$ cat config.mk
export PLATFORM = asap7
export DESIGN_NAME = clk_divider_prog
export DESIGN_NICKNAME = d
export VERILOG_FILES = /design/src/rtl/clk_divider_prog.sv
export SDC_FILE = /design/constraint.sdc
export NUM_CORES = 1
export LEC_CHECK = 0
export BUFFER_PORTS_ARGS = -buffer_cell BUFx2_ASAP7_75t_R
export CAP_MARGIN = 30
export CORE_AREA = 2 2 14.1 16.7
export CORNER = BC
export DETAILED_ROUTE_END_ITERATION = 16
export DIE_AREA = 0 0 16.1 18.7
export GPL_ROUTABILITY_DRIVEN = 1
export PLACE_DENSITY = 0.61
export RECOVER_POWER = 50
export SLEW_MARGIN = 20
export SYNTH_ARGS = -nofsm -noshare
export SYNTH_HDL_FRONTEND = slang
export SYNTH_SLANG_ARGS = --single-unit
$ cat constraint.sdc
# times in ps, capacitances in fF
create_clock -name i_clk -period 490 [get_ports i_clk]
set_input_delay 98 -clock i_clk [delete_from_list [all_inputs] [get_ports i_clk]]
set_output_delay 98 -clock i_clk [all_outputs]
set_load 2 [all_outputs]
$ cat src/rtl/clk_divider_prog.sv
// Runtime-programmable integer clock divider: registered divided clock plus a
// period-start strobe, with a shadowed divisor that commits at period boundaries.
module clk_divider_prog #(
    parameter int WIDTH       = 16,
    parameter int DEFAULT_DIV = 4
) (
    input  logic             i_clk,
    input  logic             i_rst,
    input  logic             i_en,
    input  logic             i_sync,
    input  logic [WIDTH-1:0] i_div,
    input  logic             i_div_load,
    output logic             o_clk,
    output logic             o_tick,
    output logic             o_busy,
    output logic [WIDTH-1:0] o_div
);

    localparam logic [WIDTH-1:0] MIN_DIV   = WIDTH'(2);
    localparam logic [WIDTH-1:0] RESET_DIV = (DEFAULT_DIV < 2) ? MIN_DIV : WIDTH'(DEFAULT_DIV);

    function automatic logic [WIDTH-1:0] clamp_div(input logic [WIDTH-1:0] value);
        return (value < MIN_DIV) ? MIN_DIV : value;
    endfunction

    logic [WIDTH-1:0] cnt;
    logic [WIDTH-1:0] shadow;
    logic [WIDTH-1:0] half;
    logic [WIDTH-1:0] cnt_inc;
    logic [WIDTH-1:0] sync_div;
    logic             wrap;

    // High phase is ceil(N/2); cnt_inc cannot overflow because it is only
    // used when cnt < N-1.
    always_comb begin
        half     = o_div - (o_div >> 1);
        cnt_inc  = cnt + WIDTH'(1);
        wrap     = (cnt == o_div - WIDTH'(1));
        sync_div = o_busy ? shadow : o_div;
    end

    // NOTE: non-blocking assignments make every register sample pre-edge
    // values, so a wrap commits the previously pending shadow even when a new
    // load lands on the same edge, and a later load assignment to o_busy wins.
    always_ff @(posedge i_clk) begin
        if (i_rst) begin
            cnt    <= RESET_DIV - WIDTH'(1);
            o_div  <= RESET_DIV;
            shadow <= '0;
            o_busy <= 1'b0;
            o_clk  <= 1'b0;
            o_tick <= 1'b0;
        end else begin
            if (i_sync) begin
                // Park the counter on the last count so the next enabled edge
                // begins a full period.
                o_div  <= sync_div;
                cnt    <= sync_div - WIDTH'(1);
                o_busy <= 1'b0;
                o_clk  <= 1'b0;
                o_tick <= 1'b0;
            end else if (i_en) begin
                if (wrap) begin
                    cnt    <= '0;
                    o_tick <= 1'b1;
                    o_clk  <= 1'b1;
                    if (o_busy) begin
                        o_div  <= shadow;
                        o_busy <= 1'b0;
                    end
                end else begin
                    cnt    <= cnt_inc;
                    o_tick <= 1'b0;
                    o_clk  <= (cnt_inc < half);
                end
            end else begin
                o_tick <= 1'b0;
            end

            // Captured after any commit above, so it always becomes the new pending value.
            if (i_div_load) begin
                shadow <= clamp_div(i_div);
                o_busy <= 1'b1;
            end
        end
    end

endmodule

After elaboration in Yosys (flattened, before gate mapping)
Cells that the tools add are included.

Register bits: 51. Bits of input ports: 21. Output and inout bits: 19. Word-level logic and storage cells: 36.

Add/subtract/negate cells: 4. $lt $le $gt $ge: 2. Equal/unequal tests: 1. Muxes and demuxes: 14. Bitwise logic cells: 1. Reductions and logical operators: 8.

Operator list (count): 16-bit two-way mux (8); 16-bit by 1-bit subtractor with 16-bit output (second input constant) (2); 16-bit by 1-bit adder with 16-bit output (second input constant) (1); 16-bit == test (1); 16-bit < comparator (1); 16-bit by 2-bit < comparator with 1-bit output (second input constant) (1); 16-bit by 15-bit subtractor with 16-bit output (1); 1-bit two-way mux (6); 3-bit nonzero test (2); 2-bit AND reduction (2); 2-bit nonzero test (2); 3-bit OR reduction (1); 2-bit OR reduction (1); 1-bit NOT (1).

Depth between registers and ports, before layout
Word-level depth: 6. Mapped depth: 11. Depth with buffers taken out: 9.

Worst setup path after synthesis
Ideal clock, no wire load.

Path kind: flip-flop to flip-flop. Start point: register cnt[3]. End point: register o_clk. Library setup time: 15.2 ps. Data arrival time: 295.2 ps. Data required time: 474.8 ps. Path slack: 179.6 ps. Cell stages (with the launch flop): 12. Path through: DFFHQNx1 > BUFx3 > OR5x1 > BUFx3 > OR5x1 > OR3x1 > OR2x2 > XNOR2x1 > XOR2x2 > OA211x2 > AOI22x1 > OA211x2.

Word-level cells in the longest chain between the ends: 3. Elaborated cells on any way between the ends: 4. Those cells by class: add/sub: 1; order compare: 1; eq/ne: 1; mux: 1.

Ends and longest elaborated chain: from (decl) (RTL line 26) `logic [WIDTH-1:0] cnt;`; from (signal assigned) (RTL line 47) `cnt <= RESET_DIV - WIDTH'(1);`; from (signal assigned) (RTL line 58) `cnt <= sync_div - WIDTH'(1);`; from (signal assigned) (RTL line 72) `cnt <= cnt_inc;`; 16-bit by 1-bit adder with 16-bit output (RTL line 37) `cnt_inc = cnt + WIDTH'(1);`; 16-bit < comparator (RTL line 74) `o_clk <= (cnt_inc < half);`; 1-bit two-way mux * (RTL line 63) `if (wrap) begin`; to (signal assigned) (RTL line 74); to (decl) (RTL line 13) `output logic o_clk,`.

Mark *: on every way between the ends. The rest lies on a longest branch, timed or not. A chain may end at the register's enable or synchronous reset.

Worst setup path after layout
Start point: register o_div[4]. End point: register o_div[13].

Word-level cells in the longest chain between the ends: 4.

Ends and longest elaborated chain: from (decl) (RTL line 16) `output logic [WIDTH-1:0] o_div`; from (signal assigned) (RTL line 57) `o_div <= sync_div;`; from (signal assigned) (RTL line 68) `o_div <= shadow;`; 16-bit by 1-bit subtractor with 16-bit output (RTL line 38) `wrap = (cnt == o_div - WIDTH'(1));`; 16-bit == test (RTL line 38); 2-bit nonzero test (no line); 2-bit AND reduction (no line).

No other way between the ends.

==> results.md <==
- Worst-Skew Late Latency: 46 ps
- Core Rows: 53
- Die extent in x: 16.1 um
- Crit-path cells: AND3x1, AND3x1, XNOR2x2, AND2x2, OR4x1, OR4x2, OAI21x1, BUFx6f, AND2x2, AOI211x1
- Largest cells by area after synthesis: DFFHQNx1, XNOR2x2, OA211x2
- Vias/cell: 7.19
- Crit path arrival time: 423 ps
- Port-buffer cells: 39
- Share of cells above drive strength 1: 0.381
- Worst vdd ir: 2.13 mV
- First-pass GRT wire length: 2.13 mm
- Total iterations of the first detailed-routing run: 4
- Synthesized area: 60.1 sq um
- Crit path time final: 381 ps
- Critical Setup Path Class: register to register
- Cts repair resizes: 0
- Fmax: 2620 MHz
- Grt total ovfl: 0
- ANT nets after route: 0
- Max-cap violations: 0
- Setup ws final: 109 ps
- Post-synth top cells: DFFHQNx1, INVx1, NAND2x1, AO21x1, OA211x2
- Power density over the cells: 7180 mW/mm^2
- Startpoint types: register
- Clk_skew: 4.08 ps
- NumNets Final: 519
- Critical Path Sink Type: register
- Via count of the first global-routing pass: 4078
- Sequential share of the synthesized area: 0.248
- Max Root-Sink Buffers: 2
- Setup TNS: 0 ps
- HP Class: register to register
- Post-Synthesis Cells: 488
- Ant. Diodes: 0
- Synth unique cells: 35
- Area share of the largest cell type after synthesis: 0.248
- DR vias: 4351
- Synth Flop Type: DFFHQNx1
- Die ar.: 301 sq um
- I/O Pins: 40
- Slew HR: 0.463
- Crit path largest cell delay: 70 ps
- Pre-CTS WS: 113 ps
- CP bufs+invs: 1
- RSZ-0062 raised after global routing: no
- # DRC: 0
- Post-synthesis async set-or-reset flop share: 0
- Slew Viols, Final: 0
- # H-tree levels: 2
- Clk pin slew, worst setup/hold paths: 23 ps
- Dpl hpwl: 1.05 mm
- Starting Density: 0.349
- Final setup viols: 0
- Status: finished, final reports clean
- Number of CTS-inserted buffers: 5
- Crit path max-delay family: simple AND/OR/NAND/NOR gates
- # hold bufs at CTS: 0
- Area of the core: 172 sq um
- Die span in y: 18.7 um
- P&R area growth vs syn: 7.11%
- Setup bufs post-CTS: 0
- Final hold vios: 0
- Final Cycle Share: 0.778
- Gpl congestion: 0.579
- Data required, critical path: 532 ps
- CTS tree: done
- Iter 0 DRT Violations: 81
- Final WL: 1.34 mm
- Leakage power: 40.3 nW
- Clk sinks: 51
- Root Buffer: BUFx4
- Drt wl/cell: 2.22 um
- Synth area leader: DFFHQNx1
- CP max-delay cell: DFFHQNx1
- Largest net degree at the start of global routing: 31
- Count leader, synth: DFFHQNx1
- Syn Area/Cell: 0.123 sq um
- Mapped Nets: 509
- Tot GR Track Use: 0.0540
- FF+latch count, synth: 51
- Max Fanout on Critical Path: 29
- Number of synthesis warnings: 1
- Pin slew with the least headroom to its limit: 172 ps
final timing paths:
check                          start                      to  slack [ps]  cells after the start
min          shadow[11]$_SDFFE_PP0P_  o_div[11]$_SDFFE_PP0P_          43                      1
min reg2reg  shadow[11]$_SDFFE_PP0P_  o_div[11]$_SDFFE_PP0P_          43                      1
max            o_div[4]$_SDFFE_PP0P_  o_div[13]$_SDFFE_PP0P_         109                     10
max reg2reg    o_div[4]$_SDFFE_PP0P_  o_div[13]$_SDFFE_PP0P_         109                     10
cells by family (layout without fill, tap and decap cells):
family	after synthesis	in the layout	share of synthesized area
AND/OR/NAND/NOR	159	159	0.244
flip-flops	51	51	0.248
buffers and inverters	81	92	0.0808
adder cells (fa/ha/maj)	5	5	0.0109
AO/OA/AOI/OAI	142	142	0.282
XOR/XNOR	50	50	0.134
metal layers:
| layer | wire, um | GRT usage | vias to the layer above |
|---|---|---|---|
| M2 | 545 | 0.122 | 2415 |
| M6 | 0 | 0 | 0 |
| M3 | 684 | 0.116 | 190 |
| M7 | 0 | 0 | - |
| M5 | 21 | 0.0101 | 0 |
| M1 | - | - | 1730 |
| M4 | 91 | 0.0114 | 16 |
area by class of cell:
type	count	area (sq um)
sequential	51	14.9
inverter	43	1.88
multi-input combinational	356	40.3
clock buffer	6	0.948
timing repair buffer	41	3.06
clock inverter	2	0.146
tap	106	3.09
fill	852	108
flip-flops by register name, indices dropped and copies added, names as in the netlist:
register / flops
cnt: 16
o_div: 16
shadow: 16
o_busy: 1
o_clk: 1
o_tick: 1
worst register-to-register path, delay by kind of cell (launching register included):
kind | cells | stage delay, ps
simple gates | 6 | 189
flops | 1 | 70
compound gates | 2 | 58
buf+inv | 1 | 33
xor+xnor | 1 | 29
per-stage QoR:
step,cell area [sq um],hold WS (ps),instances,utilization,power [mW]
global placement,63.2,43.0,597,0.367,0.357
floorplan,60.1,41.3,488,-,0.338
finish,64.3,43.4,605,0.373,0.462
detailed placement,63.2,42.8,597,0.367,0.358
global route,64.3,46.2,605,0.373,0.476
CTS,64.3,43.1,605,0.373,0.464
power by group:
group	internal (mW)	switching (mW)	leakage, nW	total (mW)
logic	0.0869	0.0732	31.3	0.160
clock network	0.0541	0.0566	0.935	0.111
registers	0.170	0.0217	8.15	0.191
cells in the final DEF, fill, tap and decap left out, types with 4 or more instances in the layout:
cell type	count
DFFHQNx1	51
INVx1	43
NAND2x1	41
BUFx2	40
AO21x1	37
OA211x2	35
XNOR2x2	34
AND2x2	31
NOR2x1	21
OAI21x1	20
XOR2x2	15
AND3x1	14
OR3x1	13
OR4x1	13
AOI21x1	12
OA21x2	11
AOI221x1	11
OR5x1	9
OR2x2	6
MAJx2	5
AND5x1	5
AOI211x1	5
BUFx4	5
AO221x1	4
No activity file was read; power rests on OpenSTA's default activity.
